`config.mk`:
```
export PLATFORM = asap7
export DESIGN_NAME = rst_sequencer_flat
export DESIGN_NICKNAME = d
export VERILOG_FILES = /design/src/rtl/rst_sequencer_if.sv /design/src/rtl/rst_sequencer.sv /design/src/flat_wrapper.sv
export SDC_FILE = /design/constraint.sdc
export NUM_CORES = 1
export LEC_CHECK = 0
export ABC_CLOCK_PERIOD_IN_PS = 280
export BUFFER_PORTS_ARGS = -buffer_cell BUFx2_ASAP7_75t_R
export CORE_MARGIN = 2
export CORE_UTILIZATION = 44
export CORNER = TC
export DETAILED_ROUTE_END_ITERATION = 16
export PLACE_DENSITY = 0.72
export RECOVER_POWER = 50
export SLEW_MARGIN = 30
export SYNTH_ARGS = -nofsm -noshare
export SYNTH_HDL_FRONTEND = slang
export SYNTH_SLANG_ARGS = --single-unit
```
`constraint.sdc`:
```
# times in ps, capacitances in fF
create_clock -name pclk -period 280 [get_ports pclk]
set_clock_uncertainty 15 [all_clocks]
set_input_delay 56 -clock pclk [delete_from_list [all_inputs] [get_ports pclk]]
set_output_delay 56 -clock pclk [all_outputs]
set_load 1 [all_outputs]
```
`src/rtl/rst_sequencer_if.sv`:
```
// Reset-sequencer bus: PLL lock and software request in, per-domain resets and ready out.
interface rst_sequencer_if #(
    parameter int unsigned NUM_DOMAINS = 3
);
    logic                   locked;
    logic                   sw_rst_req;
    logic [NUM_DOMAINS-1:0] rst_dom;
    logic                   ready;

    modport master (
        output locked,
        output sw_rst_req,
        input  rst_dom,
        input  ready
    );

    modport slave (
        input  locked,
        input  sw_rst_req,
        output rst_dom,
        output ready
    );
endinterface

```
`src/rtl/rst_sequencer.sv`:
```
// Lock-driven reset sequencer: releases per-domain resets in index order with
// programmable spacing once the synchronized PLL lock has been stable long enough.
module rst_sequencer #(
    parameter int unsigned NUM_DOMAINS   = 3,
    parameter int unsigned STABLE_CYCLES = 16,
    parameter int unsigned GAP_CYCLES    = 8
) (
    input logic            pclk,
    input logic            rst,
    rst_sequencer_if.slave bus
);
    localparam int unsigned MAX_CYCLES = (STABLE_CYCLES > GAP_CYCLES) ? STABLE_CYCLES : GAP_CYCLES;
    localparam int unsigned CNT_W      = $clog2(MAX_CYCLES + 1);
    localparam int unsigned IDX_W      = (NUM_DOMAINS > 1) ? $clog2(NUM_DOMAINS) : 1;

    localparam logic [CNT_W-1:0] STABLE_LAST = CNT_W'(STABLE_CYCLES);
    localparam logic [CNT_W-1:0] GAP_LAST    = CNT_W'(GAP_CYCLES);
    localparam logic [IDX_W-1:0] IDX_LAST    = IDX_W'(NUM_DOMAINS - 1);

    typedef enum logic [1:0] {
        HOLD    = 2'd0,
        STABLE  = 2'd1,
        RELEASE = 2'd2,
        RUN     = 2'd3
    } state_t;

    logic                   sync_q1;
    logic                   locked_s;
    logic                   abort;
    state_t                 state;
    logic [CNT_W-1:0]       counter;
    logic [CNT_W-1:0]       cnt_nxt;
    logic [IDX_W-1:0]       idx;
    logic [NUM_DOMAINS-1:0] rst_dom;
    logic                   ready;

    // Two-flop synchronizer for the asynchronous PLL lock flag
    always_ff @(posedge pclk or posedge rst) begin
        if (rst) begin
            sync_q1  <= 1'b0;
            locked_s <= 1'b0;
        end else begin
            sync_q1  <= bus.locked;
            locked_s <= sync_q1;
        end
    end

    assign abort   = !locked_s || bus.sw_rst_req;
    // counter holds edges already counted; cnt_nxt includes the current edge
    assign cnt_nxt = counter + CNT_W'(1);

    // Sequencing FSM; releases shift a zero in from the bottom so order is structural
    always_ff @(posedge pclk or posedge rst) begin
        if (rst) begin
            state   <= HOLD;
            counter <= '0;
            idx     <= '0;
            rst_dom <= '1;
            ready   <= 1'b0;
        end else if (abort) begin
            state   <= HOLD;
            counter <= '0;
            idx     <= '0;
            rst_dom <= '1;
            ready   <= 1'b0;
        end else begin
            case (state)
                HOLD, STABLE: begin
                    if (cnt_nxt == STABLE_LAST) begin
                        rst_dom <= rst_dom << 1;
                        counter <= '0;
                        if (NUM_DOMAINS == 1) begin
                            ready <= 1'b1;
                            state <= RUN;
                        end else begin
                            idx   <= IDX_W'(1);
                            state <= RELEASE;
                        end
                    end else begin
                        counter <= cnt_nxt;
                        state   <= STABLE;
                    end
                end
                RELEASE: begin
                    if (cnt_nxt == GAP_LAST) begin
                        rst_dom <= rst_dom << 1;
                        counter <= '0;
                        if (idx == IDX_LAST) begin
                            ready <= 1'b1;
                            state <= RUN;
                        end else begin
                            idx <= idx + IDX_W'(1);
                        end
                    end else begin
                        counter <= cnt_nxt;
                    end
                end
                RUN: begin
                end
                default: begin
                    state <= HOLD;
                end
            endcase
        end
    end

    assign bus.rst_dom = rst_dom;
    assign bus.ready   = ready;
endmodule

```
`src/flat_wrapper.sv`:
```
// flat-port wrapper written by rule: the top's interface ports become plain ports
module rst_sequencer_flat 
#(
    parameter int unsigned NUM_DOMAINS   = 3,
    parameter int unsigned STABLE_CYCLES = 16,
    parameter int unsigned GAP_CYCLES    = 8
)
  (pclk, rst, bus_locked, bus_sw_rst_req, bus_rst_dom, bus_ready);
  rst_sequencer_if #(.NUM_DOMAINS(NUM_DOMAINS)) bus_i ();
  input logic pclk;
  input logic rst;
  input wire logic [$bits(bus_i.locked)-1:0] bus_locked;
  input wire logic [$bits(bus_i.sw_rst_req)-1:0] bus_sw_rst_req;
  output wire logic [$bits(bus_i.rst_dom)-1:0] bus_rst_dom;
  output wire logic [$bits(bus_i.ready)-1:0] bus_ready;
  assign bus_i.locked = bus_locked;
  assign bus_i.sw_rst_req = bus_sw_rst_req;
  assign bus_rst_dom = bus_i.rst_dom;
  assign bus_ready = bus_i.ready;
  rst_sequencer #(.NUM_DOMAINS(NUM_DOMAINS), .STABLE_CYCLES(STABLE_CYCLES), .GAP_CYCLES(GAP_CYCLES)) u_core (.pclk(pclk), .rst(rst), .bus(bus_i));
endmodule
```
==> impl_metrics.xml, run 1 <==
<?xml version="1.0" encoding="UTF-8"?>
<metrics>
  <group name="worst_setup_path">
    <metric name="critPathLaunchType" unit="">flop</metric>
    <metric name="rr_endpoint" unit="">u_core.idx[0]$_DFFE_PP0P_</metric>
    <metric name="worstSetupPathType" unit="">reg -&gt; reg</metric>
    <metric name="rr_worst_depth" unit="">5</metric>
    <metric name="setup.worst_path.end_class" unit="">flop</metric>
    <metric name="worst_setup_path_startpoint" unit="">u_core.counter[1]$_DFFE_PP0P_</metric>
    <metric name="critPathMaxFanout" unit="">8</metric>
    <metric name="timing.critical_path.required" unit="ps">291</metric>
    <metric name="r2r_setup_slack" unit="ps">7</metric>
    <metric name="worst-endpoint-arrival" unit="ps">284</metric>
    <metric name="crit-reg2reg-launch" unit="">u_core.counter[1]$_DFFE_PP0P_</metric>
    <metric name="setup_crit_end" unit="">u_core.idx[0]$_DFFE_PP0P_</metric>
  </group>
  <group name="timing">
    <metric name="final-max-slew-violation-count" unit="">0</metric>
    <metric name="setup_violations" unit="">0</metric>
    <metric name="totalNegativeSetupSlack" unit="ps">0</metric>
    <metric name="slew_headroom" unit="%">77.0</metric>
    <metric name="crit_path_time_final" unit="ps">273</metric>
    <metric name="worstMarginPinSlew" unit="ps">73.7</metric>
    <metric name="grt_setup_unrepaired" unit="">false</metric>
    <metric name="timing.final.hold_violations" unit="">0</metric>
    <metric name="layout_worst_path_cycle_share" unit="%">97.6</metric>
    <metric name="clock.fmax" unit="GHz">3.66</metric>
    <metric name="setup_ws_final" unit="ps">6.72</metric>
  </group>
  <group name="global_route">
    <metric name="grt_first_pass_wirelength" unit="um">300</metric>
    <metric name="grt_use_total" unit="%">2.97</metric>
    <metric name="grt_pass1_vias" unit="">669</metric>
    <metric name="grt_start_max_net_pins" unit="">12</metric>
    <metric name="gr-total-overflow" unit="">0</metric>
  </group>
  <group name="logic_synthesis">
    <metric name="syn_inst" unit="">74</metric>
    <metric name="synth_area_leaders" unit="">DFFASRHQNx1, NOR2x1, INVx1</metric>
    <metric name="synthSimpleGateAreaFrac" unit="%">23.3</metric>
    <metric name="yosys.area_share.adder" unit="%">0</metric>
    <metric name="yosys.area.top_type_share" unit="%">52.2</metric>
    <metric name="dominant_register_cell_in_the_synthesized_netlist" unit="">DFFASRHQNx1</metric>
    <metric name="ys_seq_elements" unit="">15</metric>
    <metric name="syn-mean-instance-area" unit="sq um">0.147</metric>
    <metric name="post-synth-top-count-cell" unit="">DFFASRHQNx1</metric>
    <metric name="post_synth_design_cell_area" unit="sq um">10.9</metric>
    <metric name="yosysTopAreaCell" unit="">DFFASRHQNx1</metric>
    <metric name="synth_seq_area_share" unit="%">52.2</metric>
    <metric name="post_synth_most_frequent_cells" unit="">DFFASRHQNx1, INVx1, NOR2x1</metric>
    <metric name="ys.warnings.count" unit="">1</metric>
    <metric name="dominant_combinational_cell_family_by_area_after_synthesis" unit="">simple AND/OR/NAND/NOR gates</metric>
    <metric name="async_reset_ff_share" unit="%">100</metric>
    <metric name="synth-compound-area-share" unit="%">15.7</metric>
    <metric name="synth.lib_cells_used.distinct" unit="">23</metric>
    <metric name="xor_and_xnor_fraction_of_the_mapped_netlist_area" unit="%">2.95</metric>
  </group>
  <group name="detailed_routing">
    <metric name="initialDrtViolationCount" unit="">6</metric>
    <metric name="m3_wirelength" unit="um">88</metric>
    <metric name="vias_per_cell" unit="">5.27</metric>
    <metric name="vias" unit="">727</metric>
    <metric name="detail-route-antenna-nets" unit="">0</metric>
    <metric name="routed-wl-m4" unit="um">18</metric>
    <metric name="average_wire_per_cell_in_the_routed_design" unit="um">1.29</metric>
    <metric name="m2_length" unit="um">68</metric>
    <metric name="drt_drc_violations_left" unit="">0</metric>
    <metric name="routed_wl" unit="um">178</metric>
    <metric name="drtPass1Iterations" unit="">2</metric>
  </group>
  <group name="die">
    <metric name="io-pin-count" unit="">8</metric>
    <metric name="die_boundary_height" unit="um">8.98</metric>
    <metric name="core_footprint" unit="sq um">22.6</metric>
    <metric name="die_area" unit="sq um">80.6</metric>
    <metric name="floorplan.rows" unit="">17</metric>
    <metric name="start_util" unit="%">48.3</metric>
    <metric name="chipWidth" unit="um">8.98</metric>
  </group>
  <group name="final_layout">
    <metric name="nets" unit="">109</metric>
    <metric name="layout-drive-gt1-share" unit="%">30.8</metric>
    <metric name="finish.utilization" unit="%">60.8</metric>
    <metric name="layout-area-overhead-vs-synth" unit="%">26.0</metric>
    <metric name="n_antenna_cell" unit="">0</metric>
  </group>
  <group name="placed_design">
    <metric name="detailed_place_hpwl" unit="um">138</metric>
    <metric name="port_buffers" unit="">7</metric>
    <metric name="place.gp.congestion" unit="">0.514</metric>
    <metric name="dpl_worst_slack" unit="ps">10.2</metric>
  </group>
  <group name="clock_tree">
    <metric name="numCtsBuffers" unit="">3</metric>
    <metric name="clkTransAtPathRegs" unit="ps">28</metric>
    <metric name="ctsHtreeMaxLevel" unit="">1</metric>
    <metric name="cts.repair.resized" unit="">0</metric>
    <metric name="clock_path_buffers" unit="">2</metric>
    <metric name="tritoncts" unit="">done</metric>
    <metric name="cts.sink_count" unit="">15</metric>
    <metric name="clock-root-buffer" unit="">BUFx2</metric>
    <metric name="worst_skew_pair.late_latency" unit="ps">44</metric>
  </group>
  <group name="hold_path">
    <metric name="hold_path_class" unit="">in -&gt; async</metric>
  </group>
  <group name="status">
    <metric name="result_of_the_run" unit="">finished, final reports clean</metric>
  </group>
  <group name="power">
    <metric name="irDropWorstVdd" unit="V">0.00219</metric>
    <metric name="p_leak" unit="uW">0.00924</metric>
    <metric name="power.density" unit="nW/um^2">6640</metric>
  </group>
  <group name="flow_run">
    <metric name="drv_cap" unit="">0</metric>
  </group>
</metrics>
[layout by cell type, fill, tap and decap left out, types with 3 or more instances in the layout]
cell type	Yosys	routed
DFFASRHQNx1	15	15
TIEHIx1	1	15
BUFx2	1	13
INVx1	12	12
NOR2x1	7	7
AO21x1	4	4
OR3x1	4	4
AND2x2	4	4
BUFx3	0	4
NAND2x1	3	3
OR4x1	3	3
AND4x1	3	3
OA21x2	3	3
[routing by layer]
layer	vias up	part of all wire (%)	global-route usage, %
M1	292	-	-
M2	386	38	6.39
M3	41	49	5.53
M4	8	10	1.71
M5	0	1.7	0.942
M6	0	0	0
M7	-	0	0
[worst max-delay path, stage by stage (launching register included)]
cell	delay [ps]
DFFASRHQNx1	65
OR2x2	31
OR4x1	49
OA221x2	55
NOR2x1	16
AO22x1	25
[layout make-up]
| cell class | count | area, sq um |
|---|---|---|
| Timing Repair Buffer | 13 | 1.01 |
| Fill cell | 131 | 8.84 |
| Sequential cell | 15 | 5.69 |
| Clock buffer | 4 | 0.292 |
| Tie cell | 15 | 0.656 |
| Inverter | 12 | 0.525 |
| Multi-Input combinational cell | 45 | 4.56 |
| Tap cell | 34 | 0.991 |
[logic make-up (layout without fill, tap and decap cells)]
kind of cell	after synthesis	after routing
and+or+nand+nor	28	28
AOI/OAI and AO/OA	15	15
DFF	15	15
buffers and inverters	13	29
xor gates and xnor gates	2	2
other	1	15
[stage by stage]
| stage | std cells | area, sq um | power, uW | hold slack (ps) |
|---|---|---|---|---|
| 2_1_floorplan | 88 | 11.5 | 54.7 | 30.6 |
| 3_3_place_gp | 133 | 13.4 | 57.4 | 33.8 |
| 3_5_place_dp | 133 | 13.4 | 57.5 | 32.2 |
| 4_1_cts | 138 | 13.7 | 91.8 | 4.97 |
| 5_1_grt | 138 | 13.7 | 94.4 | 5.11 |
| 6_report | 138 | 13.7 | 91.1 | 5.54 |
[how the worst min path moves through the flow]
stage                     slack [ps]  cells past startpoint                        end                     start
after floorplan                   31                      0   u_core.sync_q1$_DFF_PP0_                bus_locked
after global placement            34                      1  u_core.locked_s$_DFF_PP0_  u_core.sync_q1$_DFF_PP0_
after detailed placement          32                      1  u_core.locked_s$_DFF_PP0_  u_core.sync_q1$_DFF_PP0_
after CTS                          5                      2  u_core.idx[0]$_DFFE_PP0P_                       rst
after global routing               5                      2  u_core.idx[1]$_DFFE_PP0P_                       rst
final                              6                      2  u_core.idx[0]$_DFFE_PP0P_                       rst
[timing repair]
| action | 4_1_cts | 5_1_grt |
|---|---|---|
| hold endpoints to repair | 1 | 0 |
| setup buffers | 0 | 0 |
| hold buffers | 1 | 0 |
[sequential cells by signal, summed over array words and instances (netlist names)]
signal and cells:
u_core.bus.rst_dom 3, u_core.locked_s 1, u_core.idx 2, u_core.counter 5, u_core.state 2, u_core.sync_q1 1, u_core.bus.ready 1
[where the power goes]
group	internal (uW)	switching [uW]	leakage, uW
Clock	14.5	20.2	0.000273
Combinational	4.11	6.76	0.00653
Sequential	44.1	1.36	0.00244
Note: power is estimated with default switching activity, not from simulation.
==> inputs of run 2 (changes only) <==
--- a/config.mk
+++ b/config.mk
@@ -5,13 +5,14 @@
 export SDC_FILE = /design/constraint.sdc
 export NUM_CORES = 1
 export LEC_CHECK = 0
+export ABC_AREA = 1
 export ABC_CLOCK_PERIOD_IN_PS = 280
 export BUFFER_PORTS_ARGS = -buffer_cell BUFx2_ASAP7_75t_R
 export CORE_MARGIN = 2
-export CORE_UTILIZATION = 44
+export CORE_UTILIZATION = 26
 export CORNER = TC
 export DETAILED_ROUTE_END_ITERATION = 16
-export PLACE_DENSITY = 0.72
+export PLACE_DENSITY = 0.51
 export RECOVER_POWER = 50
 export SLEW_MARGIN = 30
 export SYNTH_ARGS = -nofsm -noshare
==> run 2 against run 1 <==
Total power is 20% higher. Fmax is 5.0% higher. Flip-flop and latch count stayed put. First-iteration DRC count grew to 2.7 times the previous value. Routed wire length is 20% higher. Critical path depth is 2 higher. Setup slack better by 13 ps. Clock power is 36% higher. Non-clock buffer count is 3 lower. Core utilization is 27 points lower. Combinational power is 35% higher. Critical path type unchanged.
==> impl_metrics.xml, run 2 <==
<?xml version="1.0" encoding="UTF-8"?>
<metrics>
  <group name="detailed_routing">
    <metric name="routed-wl-m4" unit="um">13</metric>
    <metric name="detail-route-antenna-nets" unit="">0</metric>
    <metric name="average_wire_per_cell_in_the_routed_design" unit="um">1.29</metric>
    <metric name="drtPass1Iterations" unit="">2</metric>
    <metric name="initialDrtViolationCount" unit="">16</metric>
    <metric name="m2_length" unit="um">90</metric>
    <metric name="vias" unit="">826</metric>
    <metric name="dr.max_layer_used" unit="">M5</metric>
    <metric name="m3_wirelength" unit="um">106</metric>
    <metric name="drt_drc_violations_left" unit="">0</metric>
    <metric name="routed_wl" unit="um">214</metric>
    <metric name="vias_per_cell" unit="">4.98</metric>
  </group>
  <group name="clock_tree">
    <metric name="clkTransAtPathRegs" unit="ps">29</metric>
    <metric name="cts.repair.resized" unit="">0</metric>
    <metric name="numCtsBuffers" unit="">3</metric>
    <metric name="clock-root-buffer" unit="">BUFx2</metric>
    <metric name="ctsHtreeMaxLevel" unit="">1</metric>
    <metric name="cts.sink_count" unit="">15</metric>
    <metric name="worst_skew_pair.late_latency" unit="ps">44</metric>
    <metric name="clock_path_buffers" unit="">2</metric>
    <metric name="tritoncts" unit="">done</metric>
  </group>
  <group name="final_layout">
    <metric name="largest_reg_flops" unit="">5</metric>
    <metric name="biggestRegsByFlops" unit="">u_core.counter: 5 flops, u_core.bus.rst_dom: 3 flops</metric>
    <metric name="n_antenna_cell" unit="">0</metric>
    <metric name="layout_common_cells" unit="">INVx1, DFFASRHQNx1, TIEHIx1</metric>
    <metric name="layout-area-overhead-vs-synth" unit="%">23.1</metric>
    <metric name="nets" unit="">121</metric>
    <metric name="finish.utilization" unit="%">33.7</metric>
    <metric name="regMostFlops" unit="">u_core.counter</metric>
    <metric name="layout-drive-gt1-share" unit="%">24.1</metric>
  </group>
  <group name="die">
    <metric name="floorplan.rows" unit="">25</metric>
    <metric name="die_area" unit="sq um">122</metric>
    <metric name="start_util" unit="%">27.4</metric>
    <metric name="chipWidth" unit="um">11.0</metric>
    <metric name="die_boundary_height" unit="um">11.0</metric>
    <metric name="core_footprint" unit="sq um">47.0</metric>
    <metric name="io-pin-count" unit="">8</metric>
  </group>
  <group name="logic_synthesis">
    <metric name="yosysTopAreaCell" unit="">DFFASRHQNx1</metric>
    <metric name="async_reset_ff_share" unit="%">100</metric>
    <metric name="ys_seq_elements" unit="">15</metric>
    <metric name="ys.warnings.count" unit="">1</metric>
    <metric name="synth_area_leaders" unit="">DFFASRHQNx1, OAI21x1, NOR2x1</metric>
    <metric name="syn-mean-instance-area" unit="sq um">0.144</metric>
    <metric name="post_synth_most_frequent_cells" unit="">DFFASRHQNx1, INVx1, NOR2x1</metric>
    <metric name="dominant_register_cell_in_the_synthesized_netlist" unit="">DFFASRHQNx1</metric>
    <metric name="synth.lib_cells_used.distinct" unit="">26</metric>
    <metric name="yosys.area.top_type_share" unit="%">44.2</metric>
    <metric name="synth_seq_area_share" unit="%">44.2</metric>
    <metric name="post_synth_design_cell_area" unit="sq um">12.9</metric>
    <metric name="syn_inst" unit="">89</metric>
  </group>
  <group name="timing">
    <metric name="setup_violations" unit="">0</metric>
    <metric name="slew_headroom" unit="%">81.6</metric>
    <metric name="grt_setup_unrepaired" unit="">false</metric>
    <metric name="clock.fmax" unit="GHz">3.84</metric>
    <metric name="totalNegativeSetupSlack" unit="ps">0</metric>
    <metric name="timing.final.hold_violations" unit="">0</metric>
    <metric name="final-max-slew-violation-count" unit="">0</metric>
    <metric name="setup_ws_final" unit="ps">19.8</metric>
    <metric name="layout_worst_path_cycle_share" unit="%">92.9</metric>
    <metric name="crit_path_time_final" unit="ps">260</metric>
    <metric name="worstMarginPinSlew" unit="ps">58.9</metric>
  </group>
  <group name="flow_run">
    <metric name="drv_cap" unit="">0</metric>
  </group>
  <group name="worst_setup_path">
    <metric name="rr_worst_depth" unit="">7</metric>
    <metric name="setup.worst_path.end_class" unit="">flop</metric>
    <metric name="cell_breakdown_of_the_critical_path" unit="">NOR2x2 -&gt; NAND2x2 -&gt; INVx2 -&gt; AOI21x1 -&gt; NAND2x2 -&gt; NOR3x1 -&gt; NOR2x2</metric>
    <metric name="r2r_setup_slack" unit="ps">20</metric>
    <metric name="critPathMaxFanout" unit="">5</metric>
    <metric name="master_of_the_slowest_instance_on_the_critical_path" unit="">DFFASRHQNx1</metric>
    <metric name="worst-endpoint-arrival" unit="ps">276</metric>
    <metric name="timing.critical_path.required" unit="ps">295</metric>
    <metric name="rr_endpoint" unit="">u_core.idx[0]$_DFFE_PP0P_</metric>
    <metric name="critPathLaunchType" unit="">flop</metric>
    <metric name="worstSetupPathType" unit="">reg -&gt; reg</metric>
    <metric name="crit-reg2reg-launch" unit="">u_core.state[1]$_DFFE_PP0P_</metric>
    <metric name="delay_of_the_slowest_cell_on_the_worst_path" unit="ps">84</metric>
  </group>
  <group name="power">
    <metric name="irDropWorstVdd" unit="V">0.00126</metric>
    <metric name="power.density" unit="nW/um^2">6880</metric>
    <metric name="p_leak" unit="uW">0.0102</metric>
  </group>
  <group name="placed_design">
    <metric name="dpl_worst_slack" unit="ps">14.8</metric>
    <metric name="detailed_place_hpwl" unit="um">179</metric>
    <metric name="port_buffers" unit="">7</metric>
    <metric name="place.gp.congestion" unit="">0.494</metric>
  </group>
  <group name="global_route">
    <metric name="grt_use_total" unit="%">2.28</metric>
    <metric name="gr-total-overflow" unit="">0</metric>
    <metric name="grt_start_max_net_pins" unit="">13</metric>
    <metric name="grt_pass1_vias" unit="">746</metric>
    <metric name="grt_first_pass_wirelength" unit="um">357</metric>
  </group>
  <group name="status">
    <metric name="result_of_the_run" unit="">finished, final reports clean</metric>
  </group>
  <group name="hold_path">
    <metric name="hold_path_class" unit="">in -&gt; async</metric>
  </group>
</metrics>
-- run 2: what timing repair did --
item	in CTS	in global routing
setup buffers	0	0
endpoints found under the hold margin	1	0
hold buffers	1	0
-- run 2: final cells by class --
type	instances	area [sq um]
Clock buffer	4	0.423
Tap cell	50	1.46
Timing Repair Buffer	10	0.744
Inverter	19	0.948
Tie cell	15	0.656
Sequential cell	15	5.69
Multi-Input combinational cell	53	5.92
Fill cell	230	31.2
-- run 2: logic make-up after synthesis --
| logic type | synth area share [%] |
|---|---|
| and+or+nand+nor | 25.5 |
| other | 0.340 |
| AOI/OAI and AO/OA | 20.5 |
| buffers and inverters | 9.41 |
| DFF | 44.2 |
-- run 2: where the power goes --
group          switching (uW)  leakage (uW)  internal (uW)
logic                    9.48       0.00726           5.26
registers                2.05       0.00243           44.9
clock network            21.3      0.000512           26.0
total                    32.9        0.0102           76.1
-- run 2: routing by layer --
metal  GRT usage, %  vias up
M1                -      322
M2             4.83      471
M3             4.46       28
M4             1.01        5
M5            0.805        0
M6                0        0
M7                0        -
-- run 2: how the worst max path moves through the flow --
stage | start | end | slack, ps
after floorplan | u_core.state[1]$_DFFE_PP0P_ | u_core.idx[0]$_DFFE_PP0P_ | 35
after global placement | bus_sw_rst_req | u_core.idx[0]$_DFFE_PP0P_ | 18
after detailed placement | bus_sw_rst_req | u_core.idx[0]$_DFFE_PP0P_ | 15
after CTS | u_core.state[1]$_DFFE_PP0P_ | u_core.idx[0]$_DFFE_PP0P_ | 19
after global routing | u_core.state[1]$_DFFE_PP0P_ | u_core.idx[0]$_DFFE_PP0P_ | 9
final | u_core.state[1]$_DFFE_PP0P_ | u_core.idx[0]$_DFFE_PP0P_ | 20
-- run 2: critical path: cells and delay by family (launching register included) --
family / cells / cell delay, ps
AOI/OAI and AO/OA: 1 / 24
buffers and inverters: 1 / 17
DFF: 1 / 84
and+or+nand+nor: 5 / 104
-- run 2: metrics by stage --
stage | instance area [sq um] | hold slack, ps | instances | total power, uW
5_1_grt | 15.8 | 2.93 | 166 | 113
6_report | 15.8 | 2.92 | 166 | 109
3_5_place_dp | 15.4 | 33.6 | 161 | 63.2
2_1_floorplan | 13.5 | 30.6 | 103 | 60.4
4_1_cts | 15.8 | 4.20 | 166 | 110
3_3_place_gp | 15.4 | 33.5 | 161 | 63.1
==> inputs of run 3 (changes only) <==
--- a/config.mk
+++ b/config.mk
@@ -5,7 +5,6 @@
 export SDC_FILE = /design/constraint.sdc
 export NUM_CORES = 1
 export LEC_CHECK = 0
-export ABC_AREA = 1
 export ABC_CLOCK_PERIOD_IN_PS = 280
 export BUFFER_PORTS_ARGS = -buffer_cell BUFx2_ASAP7_75t_R
 export CORE_MARGIN = 2
==> run 3 against run 2 <==
First-iteration DRC count shrank 25%. Worst hold slack gained 4.7 ps. Sequential power decreased by 4%. Combinational power down 20%. Largest cell class is now flip-flops and latches.
==> impl_metrics.xml, run 3 (synthesis gave the netlist of run 1 again) <==
<?xml version="1.0" encoding="UTF-8"?>
<metrics>
  <group name="status">
    <metric name="result_of_the_run" unit="">finished, final reports clean</metric>
  </group>
  <group name="timing">
    <metric name="clock.fmax" unit="GHz">3.69</metric>
    <metric name="crit_path_time_final" unit="ps">271</metric>
    <metric name="setup_ws_final" unit="ps">8.70</metric>
    <metric name="worstMarginPinSlew" unit="ps">90.2</metric>
    <metric name="totalNegativeSetupSlack" unit="ps">0</metric>
    <metric name="final-max-slew-violation-count" unit="">0</metric>
    <metric name="slew_headroom" unit="%">71.8</metric>
    <metric name="grt_setup_unrepaired" unit="">false</metric>
    <metric name="timing.final.hold_violations" unit="">0</metric>
    <metric name="layout_worst_path_cycle_share" unit="%">96.9</metric>
    <metric name="setup_violations" unit="">0</metric>
  </group>
  <group name="worst_setup_path">
    <metric name="worst-endpoint-arrival" unit="ps">289</metric>
    <metric name="critPathMaxFanout" unit="">8</metric>
    <metric name="crit-reg2reg-launch" unit="">u_core.counter[1]$_DFFE_PP0P_</metric>
    <metric name="setup.worst_path.end_class" unit="">flop</metric>
    <metric name="rr_worst_depth" unit="">5</metric>
    <metric name="critPathLaunchType" unit="">flop</metric>
    <metric name="worstSetupPathType" unit="">reg -&gt; reg</metric>
    <metric name="rr_endpoint" unit="">u_core.idx[0]$_DFFE_PP0P_</metric>
    <metric name="setup_crit_end" unit="">u_core.idx[0]$_DFFE_PP0P_</metric>
    <metric name="worst_setup_path_startpoint" unit="">u_core.counter[1]$_DFFE_PP0P_</metric>
    <metric name="r2r_setup_slack" unit="ps">9</metric>
    <metric name="timing.critical_path.required" unit="ps">298</metric>
  </group>
  <group name="placed_design">
    <metric name="place.gp.congestion" unit="">0.478</metric>
    <metric name="detailed_place_hpwl" unit="um">151</metric>
    <metric name="dpl_worst_slack" unit="ps">11.1</metric>
    <metric name="port_buffers" unit="">7</metric>
  </group>
  <group name="final_layout">
    <metric name="layout-area-overhead-vs-synth" unit="%">32.5</metric>
    <metric name="n_antenna_cell" unit="">0</metric>
    <metric name="nets" unit="">113</metric>
    <metric name="largest_reg_flops" unit="">5</metric>
    <metric name="regMostFlops" unit="">u_core.counter</metric>
    <metric name="layout_common_cells" unit="">DFFASRHQNx1, TIEHIx1, INVx1, BUFx2, BUFx3</metric>
    <metric name="fill_cells" unit="">204</metric>
    <metric name="layout-drive-gt1-share" unit="%">33.3</metric>
    <metric name="biggestRegsByFlops" unit="">u_core.counter: 5 flops, u_core.bus.rst_dom: 3 flops</metric>
  </group>
  <group name="detailed_routing">
    <metric name="m3_wirelength" unit="um">91</metric>
    <metric name="routed-wl-m4" unit="um">20</metric>
    <metric name="vias" unit="">756</metric>
    <metric name="vias_per_cell" unit="">4.91</metric>
    <metric name="drt_drc_violations_left" unit="">0</metric>
    <metric name="drtPass1Iterations" unit="">2</metric>
    <metric name="routed_wl" unit="um">189</metric>
    <metric name="initialDrtViolationCount" unit="">12</metric>
    <metric name="average_wire_per_cell_in_the_routed_design" unit="um">1.23</metric>
    <metric name="detail-route-antenna-nets" unit="">0</metric>
    <metric name="m2_length" unit="um">77</metric>
  </group>
  <group name="die">
    <metric name="floorplan.rows" unit="">23</metric>
    <metric name="die_area" unit="sq um">110</metric>
    <metric name="io-pin-count" unit="">8</metric>
    <metric name="die_boundary_height" unit="um">10.5</metric>
    <metric name="chipWidth" unit="um">10.5</metric>
    <metric name="core_footprint" unit="sq um">39.6</metric>
    <metric name="start_util" unit="%">27.5</metric>
  </group>
  <group name="global_route">
    <metric name="gr-total-overflow" unit="">0</metric>
    <metric name="grt_use_total" unit="%">2.20</metric>
    <metric name="grt_first_pass_wirelength" unit="um">312</metric>
    <metric name="grt_start_max_net_pins" unit="">11</metric>
    <metric name="grt_pass1_vias" unit="">698</metric>
  </group>
  <group name="power">
    <metric name="power.density" unit="nW/um^2">6460</metric>
    <metric name="p_leak" unit="uW">0.00995</metric>
    <metric name="irDropWorstVdd" unit="V">0.00241</metric>
  </group>
  <group name="clock_tree">
    <metric name="cts.sink_count" unit="">15</metric>
    <metric name="cts_setup_buffers" unit="">0</metric>
    <metric name="clock-root-buffer" unit="">BUFx2</metric>
    <metric name="tritoncts" unit="">done</metric>
    <metric name="cts_hold_buf" unit="">1</metric>
    <metric name="ctsHtreeMaxLevel" unit="">1</metric>
    <metric name="cts.repair.resized" unit="">0</metric>
    <metric name="numCtsBuffers" unit="">3</metric>
    <metric name="clkTransAtPathRegs" unit="ps">32</metric>
    <metric name="worst_skew_pair.late_latency" unit="ps">46</metric>
    <metric name="clock_path_buffers" unit="">2</metric>
  </group>
  <group name="hold_path">
    <metric name="hold_path_class" unit="">in -&gt; reg</metric>
  </group>
  <group name="flow_run">
    <metric name="drv_cap" unit="">0</metric>
  </group>
</metrics>
[run 3: cell types whose count changed in the layout (fill, tap and decap cells not counted), moves of 3 or more]
cell / previous run / this run
BUFx3: 1 / 8
OAI21x1: 7 / 1
AND4x1: 0 / 3
AO21x1: 7 / 4
AOI21x1: 4 / 1
INVx1: 15 / 12
NOR2x2: 3 / 0
OR3x1: 1 / 4
[run 3: how the worst min path moves through the flow]
stage | from | cells after the start | end | slack [ps]
after floorplan | bus_locked | 0 | u_core.sync_q1$_DFF_PP0_ | 31
after global routing | bus_locked | 2 | u_core.sync_q1$_DFF_PP0_ | 5
after detailed placement | u_core.sync_q1$_DFF_PP0_ | 1 | u_core.locked_s$_DFF_PP0_ | 34
after global placement | u_core.sync_q1$_DFF_PP0_ | 1 | u_core.locked_s$_DFF_PP0_ | 33
after CTS | bus_locked | 2 | u_core.sync_q1$_DFF_PP0_ | 6
final | bus_locked | 2 | u_core.sync_q1$_DFF_PP0_ | 8
[run 3: area by class of cell]
| cell class | instances | area [sq um] | area share [%] |
|---|---|---|---|
| sequential | 15 | 5.69 | 39.4 |
| multi-input combinational | 45 | 4.56 | 31.6 |
| timing repair buffer | 17 | 1.36 | 9.39 |
| tap | 46 | 1.34 | 9.29 |
| tie | 15 | 0.656 | 4.55 |
| inverter | 12 | 0.525 | 3.64 |
| clock buffer | 3 | 0.219 | 1.52 |
| clock inverter | 1 | 0.0875 | 0.606 |
[run 3: per-layer routing]
layer	vias to the layer above	share of wire, %	GRT usage [%]
M7	-	0	0
M6	0	0	0
M5	0	0	0.225
M4	2	11	2.01
M3	23	48	3.85
M2	431	41	4.74
M1	300	-	-
[run 3: power by group]
group | switching [uW] | internal [uW] | total (uW) | leakage (uW)
sequential | 1.10 | 44.0 | 45.1 | 0.00244
combinational | 7.07 | 4.65 | 11.7 | 0.00720
clock | 23.6 | 12.8 | 36.4 | 0.000307
total | 31.7 | 61.5 | 93.2 | 0.00995
[run 3: through the flow]
stage                     utilization, %  area (sq um)  total power, uW  hold slack, ps  cells
after floorplan                        -          11.5             54.7            30.6     88
after global placement              35.6          14.1             58.2            32.6    149
after detailed placement            35.6          14.1             58.3            33.8    149
after CTS                           36.5          14.4             94.0            6.34    154
after global routing                36.5          14.4             96.3            5.17    154
final                               36.5          14.4             93.2            7.63    154
[run 3: worst max-delay path: stages, from the launching register on]
cell and delay [ps]:
DFFASRHQNx1 67, OR2x2 31, OR4x1 49, OA221x2 55, NOR2x1 17, AO22x1 25
